**src/rtl/decode_stage.sv**
```systemverilog
// decode_stage: registered instruction decoder with valid/ready handshake and a
// destination-register scoreboard that stalls on RAW/WAW hazards until writeback.
module decode_stage #(
  parameter int OPCODE_W = 5,
  parameter int REG_W    = 4,
  parameter int IMM_W    = 16,
  parameter int DATA_W   = 32,
  localparam int INSTR_W = OPCODE_W + 3*REG_W + IMM_W,
  localparam int NREG    = 1 << REG_W
) (
  input  logic                clk,
  input  logic                rst_n,
  input  logic                in_valid,
  output logic                in_ready,
  input  logic [INSTR_W-1:0]  instruction,
  input  logic                flush,
  output logic                out_valid,
  input  logic                out_ready,
  output logic [OPCODE_W-1:0] opcode,
  output logic [REG_W-1:0]    reg_dest,
  output logic [REG_W-1:0]    reg_source_1,
  output logic [REG_W-1:0]    reg_source_2,
  output logic [DATA_W-1:0]   immediate,
  output logic                writes_dest,
  input  logic                wb_valid,
  input  logic [REG_W-1:0]    wb_reg,
  output logic [NREG-1:0]     busy_mask,
  output logic                hazard_stall
);
  logic [OPCODE_W-1:0] in_op;
  logic [REG_W-1:0]    in_dst, in_s1, in_s2;
  logic [DATA_W-1:0]   in_imm;
  logic                in_wd;
  logic [NREG-1:0]     wb_clr, busy_eff, use_mask, set_mask, kill_mask;
  logic                hazard, space_ok, accept, handoff;
  logic                out_valid_d, out_valid_q, writes_dest_d, writes_dest_q;
  logic [OPCODE_W-1:0] opcode_d, opcode_q;
  logic [REG_W-1:0]    dest_d, dest_q, src1_d, src1_q, src2_d, src2_q;
  logic [DATA_W-1:0]   imm_d, imm_q;
  logic [NREG-1:0]     busy_d, busy_q;

  assign in_op  = instruction[INSTR_W-1 -: OPCODE_W];
  assign in_dst = instruction[IMM_W+3*REG_W-1 -: REG_W];
  assign in_s1  = instruction[IMM_W+2*REG_W-1 -: REG_W];
  assign in_s2  = instruction[IMM_W+REG_W-1 -: REG_W];
  assign in_imm = DATA_W'($signed(instruction[IMM_W-1:0]));
  assign in_wd  = (in_op != '0) && (in_dst != '0);

  always_comb begin
    wb_clr    = wb_valid ? (NREG'(1) << wb_reg) : '0;
    busy_eff  = busy_q & ~wb_clr;
    // register 0 never participates in hazard detection
    use_mask  = ((NREG'(1) << in_dst) | (NREG'(1) << in_s1) | (NREG'(1) << in_s2)) & ~NREG'(1);
    hazard    = in_valid && |(busy_eff & use_mask);
    space_ok  = !out_valid_q || out_ready;
    in_ready  = !flush && space_ok && !hazard;
    hazard_stall = in_valid && !flush && space_ok && hazard;
    accept    = in_valid && in_ready;
    handoff   = out_valid_q && out_ready;
    set_mask  = (accept && in_wd) ? (NREG'(1) << in_dst) : '0;
    // a flushed instruction that never reached execute releases its destination
    kill_mask = (flush && out_valid_q && !out_ready && writes_dest_q) ? (NREG'(1) << dest_q) : '0;
    busy_d    = (busy_q & ~wb_clr & ~kill_mask) | set_mask;
    out_valid_d   = accept ? 1'b1 : (flush || handoff) ? 1'b0 : out_valid_q;
    opcode_d      = accept ? in_op  : opcode_q;
    dest_d        = accept ? in_dst : dest_q;
    src1_d        = accept ? in_s1  : src1_q;
    src2_d        = accept ? in_s2  : src2_q;
    imm_d         = accept ? in_imm : imm_q;
    writes_dest_d = accept ? in_wd  : writes_dest_q;
  end

  always_ff @(posedge clk or negedge rst_n) begin
    if (!rst_n) begin
      out_valid_q   <= 1'b0;
      opcode_q      <= '0;
      dest_q        <= '0;
      src1_q        <= '0;
      src2_q        <= '0;
      imm_q         <= '0;
      writes_dest_q <= 1'b0;
      busy_q        <= '0;
    end else begin
      out_valid_q   <= out_valid_d;
      opcode_q      <= opcode_d;
      dest_q        <= dest_d;
      src1_q        <= src1_d;
      src2_q        <= src2_d;
      imm_q         <= imm_d;
      writes_dest_q <= writes_dest_d;
      busy_q        <= busy_d;
    end
  end

  assign out_valid    = out_valid_q;
  assign opcode       = opcode_q;
  assign reg_dest     = dest_q;
  assign reg_source_1 = src1_q;
  assign reg_source_2 = src2_q;
  assign immediate    = imm_q;
  assign writes_dest  = writes_dest_q;
  assign busy_mask    = busy_q;
endmodule

```
**config.mk**
```make
export PLATFORM = asap7
export DESIGN_NAME = decode_stage
export DESIGN_NICKNAME = d
export VERILOG_FILES = /design/src/rtl/decode_stage.sv
export SDC_FILE = /design/constraint.sdc
export NUM_CORES = 1
export LEC_CHECK = 0
export ABC_AREA = 1
export BUFFER_PORTS_ARGS = -buffer_cell BUFx2_ASAP7_75t_R
export CORE_MARGIN = 1.5
export CORE_UTILIZATION = 35
export CORNER = WC
export CTS_CLUSTER_SIZE = 8
export DETAILED_ROUTE_END_ITERATION = 10
export MAX_ROUTING_LAYER = M5
export PLACE_DENSITY_LB_ADDON = 0.2
export SYNTH_ARGS = -nofsm -noshare
export SYNTH_HDL_FRONTEND = slang
export SYNTH_SLANG_ARGS = --single-unit
```
**constraint.sdc**
```tcl
# times in ps, capacitances in fF
create_clock -name clk -period 420 [get_ports clk]
set_input_delay 63 -clock clk [delete_from_list [all_inputs] [get_ports clk]]
set_output_delay 63 -clock clk [all_outputs]
set_load 2 [all_outputs]
```
==> results of run 1 <==
## power by group through the flow
stage / Clock (mW) / Sequential, mW / Combinational (mW)
3_3_place_gp: 0 / 0.211 / 0.311
4_1_cts: 0.0661 / 0.208 / 0.346
3_5_place_dp: 0 / 0.211 / 0.314
5_1_grt: 0.0696 / 0.213 / 0.371
6_report: 0.0641 / 0.210 / 0.350
2_1_floorplan: 0 / 0.202 / 0.219
## flip-flops by register name (all words and copies together) (netlist names)
| register | cells |
|---|---|
| opcode | 5 |
| immediate | 16 |
| out_valid | 1 |
| writes_dest | 1 |
| reg_source_1 | 4 |
| reg_source_2 | 4 |
| reg_dest | 4 |
| busy_mask | 16 |
## placed cells by master, fill, tap and decap left out, drive strengths merged
master	count
NAND2	67
NAND3	5
NOR3	12
AND4	2
AO21	3
TIEHI	51
OA211	1
AND2	4
OR5	1
OR4	6
NOR2	34
OAI21	79
DFFASRHQN	51
OR2	1
OA21	4
AOI21	19
INV	93
AND3	6
OR3	10
BUF	242
## through the flow
step / util, % / worst slack (ps) / setup TNS, ps
after global routing: 51.9 / -102 / -3830
after CTS: 51.0 / -84.7 / -2933
final: 51.9 / -83.9 / -3093
after detailed placement: 47.1 / -91.0 / -4188
after floorplan: - / -33.5 / -1084
after global placement: 47.1 / -86.0 / -4004
## synthesized netlist by cell type, types with 2 or more instances
master       instances
NAND3x1              5
AND3x1               5
NOR2x1              33
AOI21x1             19
OAI21x1             79
AO21x1               3
OA21x2               4
BUFx2               22
OR4x1                6
BUFx6f               7
AND2x2               4
NAND2x2              5
AND4x1               2
OR3x1               10
BUFx3                6
BUFx4f               3
DFFASRHQNx1         51
NAND2x1             62
INVx3                3
NOR3x1              10
INVx1               83
INVx2                5
## final cells by class
type                            instances  area, µm²  share of cell area (%)
Multi-Input combinational cell        254       28.7                    36.8
Timing Repair Buffer                  236       19.8                    25.4
Sequential cell                        51       19.3                    24.8
Inverter                               91       4.45                    5.70
Tap cell                               90       2.62                    3.37
Tie cell                               51       2.23                    2.86
Clock buffer                            6      0.685                   0.879
Clock inverter                          2      0.190                   0.243
## worst min path at each step
stage	startpoint	endpoint	slack, ps	cells past startpoint
2_1_floorplan	rst_n	busy_mask[0]$_DFF_PN0_	35	0
6_report	rst_n	immediate[8]$_DFFE_PN0P_	10	2
3_3_place_gp	immediate[6]$_DFFE_PN0P_	immediate[6]$_DFFE_PN0P_	82	1
5_1_grt	flush	out_valid$_DFFE_PN0P_	9	3
3_5_place_dp	opcode[4]$_DFFE_PN0P_	opcode[4]$_DFFE_PN0P_	82	1
4_1_cts	rst_n	immediate[10]$_DFFE_PN0P_	11	2
## worst max-delay path, stage by stage, from the launching register on
cell,delay [ps]
DFFASRHQNx1,99
INVx2,21
OAI21x1,25
AOI21x1,31
NOR2x1,25
NAND2x1,23
NOR2x1,26
NAND2x2,24
BUFx3,29
AOI21x1,13
BUFx3,36
## per-layer routing
layer	part of all wire, %	routed length, µm	GRT usage, %	up-vias
M5	5.6	76	2.62	0
M2	38	513	14.6	2386
M1	-	-	-	1790
M4	8.3	112	2.87	71
M7	0	0	-	-
M6	0	0	-	0
M3	48	655	14.1	223
## cells by family after synthesis
| family | count (synthesis) |
|---|---|
| simple gates | 147 |
| buf+inv | 129 |
| compound gates | 106 |
| flops | 51 |
| other cells | 1 |
## repair_timing
item	4_1_cts	5_1_grt
resized for setup	38	24
endpoints found under the hold margin	41	0
setup endpoints to repair	51	69
pin swaps	8	2
gates cloned	8	0
setup buffers	12	8
hold buffers	22	0
==> impl_metrics.tcl, run 1 <==
set metrics [dict create \
    worstPathArrival_ps 441 \
    r2r_end "immediate[3]$_DFFE_PN0P_" \
    drt_iter0_drc 84 \
    yosys-top-cells-area "DFFASRHQNx1 (36%), OAI21x1 (17%), NAND2x1 (10%), INVx1 (6.7%), NOR2x1 (5.3%)" \
    postRouteAntennaNets 0 \
    grt_pass1_vias 4352 \
    cts_tree "built" \
    grt_usage_pct 9.13 \
    io_buffers 111 \
    dp_hpwl_um 1090 \
    rsz0062_at_grt "yes" \
    worstSetupPathType "reg2out" \
    hold_slack_ps 9.87 \
    area_growth_pct 44.4 \
    ys_seq_elements 51 \
    p_clk_share_pct 10.3 \
    power.share.combinational_pct 56.1 \
    status "finished, violations left" \
    synthXorXnorAreaFrac_pct 0 \
    finClkSkew_ps 6.89 \
    numCtsBuffers 5 \
    max_freq_mhz 1980 \
    row_count 45 \
    io_pins 112 \
    die_area_um2 238 \
    routedWlPerCell_um 1.74 \
    startpoint "busy_mask[10]$_DFF_PN0_" \
    syn_area_per_cell_um2 0.124 \
    place.gp.congestion 0.612 \
    r2r_slack_ps -71 \
    dp_cells 725 \
    h-tree-depth 2 \
    start_util_pct 35.9 \
    finalInstanceArea_um2 78.0 \
    yosys_warnings 1 \
    setup_violations 52 \
    fillers 825 \
    internal_power_mw 0.357 \
    dr.pass1.iters 3 \
    synth_flop_cell "DFFASRHQNx1" \
    r2r-start "busy_mask[10]$_DFF_PN0_" \
    finalHoldViolations 0 \
    fp.dieH_um 15.4 \
    routed-via-count 4470 \
    cp-end-kind "output pin" \
    power_mw 0.624 \
    async_flop_share_pct 100 \
    grt_pass1_wl_um 2170 \
    layout_setup_ws_ps -83.9 \
    grt_max_degree 32 \
    syn-cell-area_um2 54.0 \
    ir_drop_v 0.00193 \
    cp-endpoint "in_ready" \
    clock-sinks 51 \
    yosys.area_share.simple_pct 27.3 \
    period_minus_slack_ps 504 \
    clk_latency_ps 88 \
    ff2ff_path_depth 13 \
    maxCapViolCount 0 \
    place_area_um2 70.7 \
    final_cells 781 \
    slew_headroom_pct 52.0 \
    die_w_um 15.4 \
    critPathLaunchType "flip-flop" \
    core_um2 150 \
    drv_slew 0 \
    violations "negative setup slack" \
    wl_um 1360 \
    synth_top_cell_area_share_pct 35.8 \
    grt-ovfl-total 0 \
    drc 0 \
    synth_compound_area_share_pct 22.6 \
    synthAdderAreaFrac_pct 0 \
    layout.nets 733 \
    diodes 0 \
    p_sw_mw 0.266 \
    ys_seq_area_share_pct 35.8 \
    p_per_area_nw_per_um2 8000 \
    cp_max_fo 3 \
    root_buffer "BUFx4" \
    clock_tree.buffer_depth 2 \
    worst_pin_slew_ps 154 \
    hold_path.class "in2async" \
    syn-instance-count 434 \
    clk_pin_slew_ps 44 \
    seqPwrFrac_pct 33.6 \
    vias_per_cell 5.72 \
    fin_crit_sh_pct 120 \
    drive_gt1_share_pct 44.0 \
    switching_share_pct 42.7 \
    synth_comb_area_leader "simple AND/OR/NAND/NOR gates" \
    ys_types 29 \
    synth_top_cell_by_area "DFFASRHQNx1" \
    required_ps 357 \
    p_leak_nw 861 \
]
Power figures use the tool's default switching activity.
==> run 2, diff against run 1 <==
--- a/config.mk
+++ b/config.mk
@@ -12,7 +12,6 @@
 export CORNER = WC
 export CTS_CLUSTER_SIZE = 8
 export DETAILED_ROUTE_END_ITERATION = 10
-export MAX_ROUTING_LAYER = M5
 export PLACE_DENSITY_LB_ADDON = 0.2
 export SYNTH_ARGS = -nofsm -noshare
 export SYNTH_HDL_FRONTEND = slang
==> run 2 against run 1 <==
Against the previous run: the run still ends with negative setup slack unresolved; final cell count shrank 0.64%; non-clock buffer count decreased by 5; final area decreased by 2.1%; sequential power barely moved; first-iteration DRC count grew 1.2%; die area unchanged; combinational power decreased by 3%; sequential share of layout area rose by 0.53 points; register-to-register slack better by 10 ps; critical endpoint unchanged; worst setup slack improved by 3.9 ps.
==> impl_metrics.tcl, run 2 (same netlist as run 1, synthesis figures left out) <==
set metrics [dict create \
    p_per_area_nw_per_um2 8000 \
    wl_m2_um 510 \
    rsz0062_at_grt "yes" \
    dr.pass1.iters 4 \
    critPathLaunchType "flip-flop" \
    setup_violations 52 \
    cts_tree "built" \
    max_freq_mhz 2000 \
    p_leak_nw 830 \
    core_um2 150 \
    drc 0 \
    clk_pin_slew_ps 44 \
    status "finished, violations left" \
    r2r_end "immediate[14]$_DFFE_PN0P_" \
    final_common_cell "BUFx2" \
    hold_path.class "in2async" \
    maxCapViolCount 0 \
    gr-usage-m2_pct 14.1 \
    hold_slack_ps 9.63 \
    drt_iter0_drc 85 \
    slowest_delay_ps 99 \
    die_w_um 15.4 \
    worstSetupPathType "reg2out" \
    grt_pass1_vias 4344 \
    fp.dieH_um 15.4 \
    fin_util_pct 50.8 \
    grt-ovfl-total 0 \
    ir_drop_v 0.00187 \
    routedWlPerCell_um 1.73 \
    clock-sinks 51 \
    io_pins 112 \
    worstPathArrival_ps 437 \
    wl_m3_um 663 \
    wl_um 1340 \
    vias_per_cell 5.74 \
    drive_gt1_share_pct 41.5 \
    drv_slew 0 \
    start_util_pct 35.9 \
    postRouteAntennaNets 0 \
    root_buffer "BUFx4" \
    die_area_um2 238 \
    io_buffers 111 \
    wl_m4_um 114 \
    violations "negative setup slack" \
    finClkSkew_ps 5.91 \
    cp_cell_sequence "INVx2, OAI21x1, AOI21x1, NOR2x1, NAND2x1, NOR2x1, NAND2x2, BUFx3, AOI21x1, BUFx3" \
    grt_pass1_wl_um 2180 \
    row_count 45 \
    r2r_slack_ps -61 \
    area_growth_pct 41.4 \
    ff2ff_path_depth 12 \
    fin_crit_sh_pct 119 \
    finalHoldViolations 0 \
    h-tree-depth 2 \
    period_minus_slack_ps 500 \
    cp-end-kind "output pin" \
    setup_tns_ps -2737 \
    busiest_layer "M3" \
    use_m4_pct 3.13 \
    mostFrequentLayoutCells "BUFx2 (198), OAI21x1 (79), INVx1 (75), NAND2x1 (52)" \
    cp_num_buf_inv 3 \
    diodes 0 \
    slew_headroom_pct 51.4 \
    layout_setup_ws_ps -79.9 \
    clock_tree.buffer_depth 2 \
    cp_max_fo 3 \
    grt_max_degree 32 \
    r2r-start "busy_mask[10]$_DFF_PN0_" \
    numCtsBuffers 5 \
    grt_usage_pct 6.99 \
    critPathTopFamily "simple AND/OR/NAND/NOR gates" \
    required_ps 357 \
    slowest_stage "DFFASRHQNx1" \
    routed-via-count 4455 \
    worst_pin_slew_ps 155 \
    gr-usage-m3_pct 14.5 \
    place.gp.congestion 0.573 \
    dp_hpwl_um 1080 \
    layout.nets 728 \
    clk_latency_ps 88 \
]
==> run 2: cell count changes in the layout (fill, tap and decap cells not counted) <==
cell | before | now
BUFx12f | 6 | 4
BUFx2 | 201 | 198
BUFx3 | 11 | 10
BUFx4f | 0 | 3
BUFx6f | 17 | 15
INVx1 | 74 | 75
INVx2 | 11 | 10
NAND2x1 | 40 | 52
NAND2x2 | 27 | 15
NOR3x1 | 10 | 11
NOR3x2 | 2 | 1
==> run 2: worst max-delay path by stage <==
| stage | from | end | slack, ps | cells past startpoint |
|---|---|---|---|---|
| floorplan | instruction[24] | reg_dest[0]$_DFFE_PN0P_ | -33 | 14 |
| global placement | instruction[20] | reg_source_2[0]$_DFFE_PN0P_ | -86 | 14 |
| detailed placement | instruction[20] | reg_source_2[1]$_DFFE_PN0P_ | -93 | 14 |
| CTS | busy_mask[7]$_DFF_PN0_ | in_ready | -84 | 10 |
| global route | busy_mask[5]$_DFF_PN0_ | in_ready | -101 | 10 |
| finish | busy_mask[1]$_DFF_PN0_ | in_ready | -80 | 10 |
==> run 2: through the flow <==
step | cells | power, mW | area, µm² | worst slack, ps
finish | 776 | 0.610 | 76.4 | -79.9
global route | 776 | 0.641 | 76.4 | -101
CTS | 771 | 0.612 | 75.8 | -83.6
detailed placement | 725 | 0.525 | 70.7 | -93.2
global placement | 725 | 0.521 | 70.7 | -86.4
floorplan | 484 | 0.421 | 57.7 | -33.5
==> run 2: cell type report <==
class / count / area (µm²)
fill: 831 / 73.9
multi-input combinational: 254 / 27.8
sequential: 51 / 19.3
timing repair buffer: 231 / 19.0
inverter: 91 / 4.43
tap: 90 / 2.62
tie: 51 / 2.23
clock buffer: 6 / 0.685
clock inverter: 2 / 0.190
==> run 2: layer usage <==
metal | share of wire, % | vias to the layer above
M1 | - | 1781
M2 | 38 | 2386
M3 | 49 | 220
M4 | 8.5 | 68
M5 | 4.0 | 0
M6 | 0 | 0
M7 | 0 | -
==> run 2: report_power, final <==
| part | internal, mW | switching (mW) |
|---|---|---|
| sequential | 0.172 | 0.0370 |
| clock | 0.0255 | 0.0385 |
| combinational | 0.152 | 0.185 |
| total | 0.349 | 0.261 |
==> run 2: timing repair <==
| action | CTS | global route |
|---|---|---|
| endpoints found under the setup margin | 52 | 69 |
| setup buffers | 8 | 5 |
| pin swaps | 9 | 3 |
| hold buffers | 22 | 0 |
| hold endpoints to repair | 41 | 0 |
| resized for setup | 26 | 10 |
| gates cloned | 8 | 0 |
==> run 3, diff against run 2 <==
--- a/config.mk
+++ b/config.mk
@@ -5,7 +5,7 @@
 export SDC_FILE = /design/constraint.sdc
 export NUM_CORES = 1
 export LEC_CHECK = 0
-export ABC_AREA = 1
+export ABC_AREA = 0
 export BUFFER_PORTS_ARGS = -buffer_cell BUFx2_ASAP7_75t_R
 export CORE_MARGIN = 1.5
 export CORE_UTILIZATION = 35
==> run 3 against run 2 <==
Against the previous run: the run still ends with negative setup slack unresolved; highest routed layer unchanged; via count barely moved; critical endpoint is now hazard_stall; hold slack lost 1.3 ps; largest power group unchanged; first-iteration DRC count unchanged; final area fell by 11%; final cell count shrank 10%; synthesized cell count is 6.5% lower; critical path type unchanged; global-route usage increased by 0.49 points; critical path depth shrank 2; combinational power shrank 6.5%; power down 4.8%.
==> impl_metrics.tcl, run 3 <==
set metrics [dict create \
    rsz0062_at_grt "yes" \
    p_sw_mw 0.224 \
    fin_util_pct 49.2 \
    cts_tree "built" \
    synth_flop_cell "DFFASRHQNx1" \
    final_common_cell "BUFx2" \
    violations "negative setup slack" \
    r2r_end "opcode[0]$_DFFE_PN0P_" \
    area_growth_pct 36.5 \
    max_freq_mhz 1750 \
    core_um2 138 \
    routedWlPerCell_um 2.00 \
    yosys-top-cells-area "DFFASRHQNx1 (39%), OR3x1 (8.3%), OA21x2 (7.0%), BUFx2 (6.9%), INVx1 (6.5%)" \
    power.share.combinational_pct 54.4 \
    worstPathArrival_ps 507 \
    syn_area_per_cell_um2 0.122 \
    clock_tree.buffer_depth 2 \
    syn-instance-count 406 \
    wl_um 1390 \
    h-tree-depth 2 \
    p_per_area_nw_per_um2 8560 \
    vias_per_cell 6.41 \
    slowest_stage "DFFASRHQNx1" \
    postRouteAntennaNets 0 \
    io_buffers 111 \
    start_util_pct 36.1 \
    worstSetupPathType "reg2out" \
    grt_pass1_vias 4139 \
    internal_power_mw 0.357 \
    drt_iter0_drc 85 \
    hold_path.class "in2async" \
    diodes 0 \
    clk_pin_slew_ps 44 \
    cp-end-kind "output pin" \
    r2r_slack_ps -103 \
    cts_hold_buf 0 \
    netlist_top_cells_count "INVx1 (74), DFFASRHQNx1 (51), BUFx2 (47), OR3x1 (47), OA21x2 (34)" \
    io_pins 112 \
    ys_seq_elements 51 \
    ff2ff_path_depth 11 \
    synth_most_common_cell "INVx1" \
    grt_pass1_wl_um 2150 \
    slew_headroom_pct 50.8 \
    ys_types 31 \
    required_ps 357 \
    cp_cell_sequence "INVx2, OA31x2, OA31x2, AO21x1, OR4x1, OA21x2, OA211x2, BUFx6f" \
    grt-ovfl-total 0 \
    layout.nets 651 \
    ys_seq_area_share_pct 38.9 \
    clk_latency_ps 90 \
    cp_max_fo 2 \
    timing.critical_path.mode_cell "OA31x2" \
    layout_setup_ws_ps -150 \
    ir_drop_v 0.00227 \
    worst_pin_slew_ps 157 \
    status "finished, violations left" \
    p_leak_nw 748 \
    setup_violations 52 \
    synth_top_cell_by_area "DFFASRHQNx1" \
    syn-cell-area_um2 49.7 \
    clock-sinks 51 \
    drv_slew 0 \
    dr.pass1.iters 4 \
    maxCapViolCount 0 \
    p_clk_share_pct 11.7 \
    seqPwrFrac_pct 33.9 \
    drive_gt1_share_pct 45.3 \
    numCtsBuffers 5 \
    die_area_um2 223 \
    grt_max_degree 52 \
    cp_num_buf_inv 2 \
    slowest_delay_ps 94 \
    fp.dieH_um 14.9 \
    critPathTopFamily "compound AO/OA/AOI/OAI gates" \
    drc 0 \
    synth_top_cell_area_share_pct 38.9 \
    place.gp.congestion 0.580 \
    r2r-start "busy_mask[4]$_DFF_PN0_" \
    finalHoldViolations 0 \
    fillers 778 \
    setup_tns_ps -5012 \
    period_minus_slack_ps 570 \
    fin_crit_sh_pct 136 \
    row_count 43 \
    critPathLaunchType "flip-flop" \
    async_flop_share_pct 100 \
    die_w_um 14.9 \
    grt_usage_pct 7.48 \
    mostFrequentLayoutCells "BUFx2 (170), INVx1 (67), DFFASRHQNx1 (51), TIEHIx1 (51), OR3x1 (47)" \
    routed-via-count 4454 \
    root_buffer "BUFx4" \
    switching_share_pct 38.5 \
    finClkSkew_ps 6.56 \
    yosys_warnings 1 \
    dp_hpwl_um 1110 \
]
run 3: cell count changes in the layout (fill, tap and decap cells not counted), moves of 26 or more:
| cell | delta |
|---|---|
| AND4x1 | +26 |
| BUFx2 | -28 |
| NAND2x1 | -49 |
| OA21x2 | +30 |
| OAI21x1 | -78 |
| OR3x1 | +37 |
run 3: logic make-up (layout without fill, tap and decap cells):
kind of cell	after synthesis	after routing	share of synthesized area, %
buffers and inverters	130	283	15.2
other	1	51	0.0880
AOI/OAI and AO/OA	75	75	17.4
and+or+nand+nor	149	149	28.4
DFF	51	51	38.9
run 3: worst max path at each step:
stage                                 from                          end  cells after the start  slack, ps
floorplan                  instruction[23]      busy_mask[12]$_DFF_PN0_                     11        -82
global placement           instruction[26]     immediate[7]$_DFFE_PN0P_                      9       -121
detailed placement         instruction[26]  reg_source_1[1]$_DFFE_PN0P_                      9       -131
CTS                 busy_mask[4]$_DFF_PN0_                 hazard_stall                      8       -160
global route        busy_mask[4]$_DFF_PN0_                 hazard_stall                      8       -169
finish              busy_mask[4]$_DFF_PN0_                 hazard_stall                      8       -150
run 3: stage by stage:
step | hold WS (ps) | std cells | setup slack (ps) | instance area [µm²] | power (mW)
finish | 8.37 | 695 | -150 | 67.9 | 0.581
global placement | 82.4 | 671 | -121 | 64.7 | 0.503
CTS | 10.7 | 694 | -160 | 67.8 | 0.585
global route | 9.41 | 695 | -169 | 67.9 | 0.605
detailed placement | 85.1 | 671 | -131 | 64.7 | 0.504
floorplan | 34.8 | 456 | -82.0 | 53.7 | 0.415
run 3: final cells by class:
class,count,area [µm²],area share [%]
flip-flops and latches,51,19.3,28.5
well taps,86,2.51,3.69
clock inverters,2,0.437,0.644
inverters,74,3.44,5.07
tie cells,51,2.23,3.29
clock buffers,6,0.714,1.05
repair buffers,201,16.2,23.9
multi-input cells,224,23.0,33.8
run 3: timing repair:
item	in CTS	in global routing
pin swaps	3	1
setup buffers	10	1
gates resized for setup	28	1
setup endpoints to repair	53	53
cloned	5	0
run 3: per-layer routing:
layer | global-route usage [%] | vias up | routed length, µm
M4 | 3.20 | 58 | 136
M2 | 16.8 | 2360 | 551
M7 | 0 | - | 0
M5 | 2.35 | 0 | 55
M1 | - | 1737 | -
M6 | 0 | 0 | 0
M3 | 14.3 | 299 | 649
run 3: power groups by stage:
stage               registers, mW  logic, mW  clock network, mW
floorplan                   0.198      0.217                  0
global placement            0.205      0.297                  0
detailed placement          0.206      0.298                  0
CTS                         0.200      0.316             0.0698
global route                0.199      0.333             0.0730
finish                      0.197      0.316             0.0680
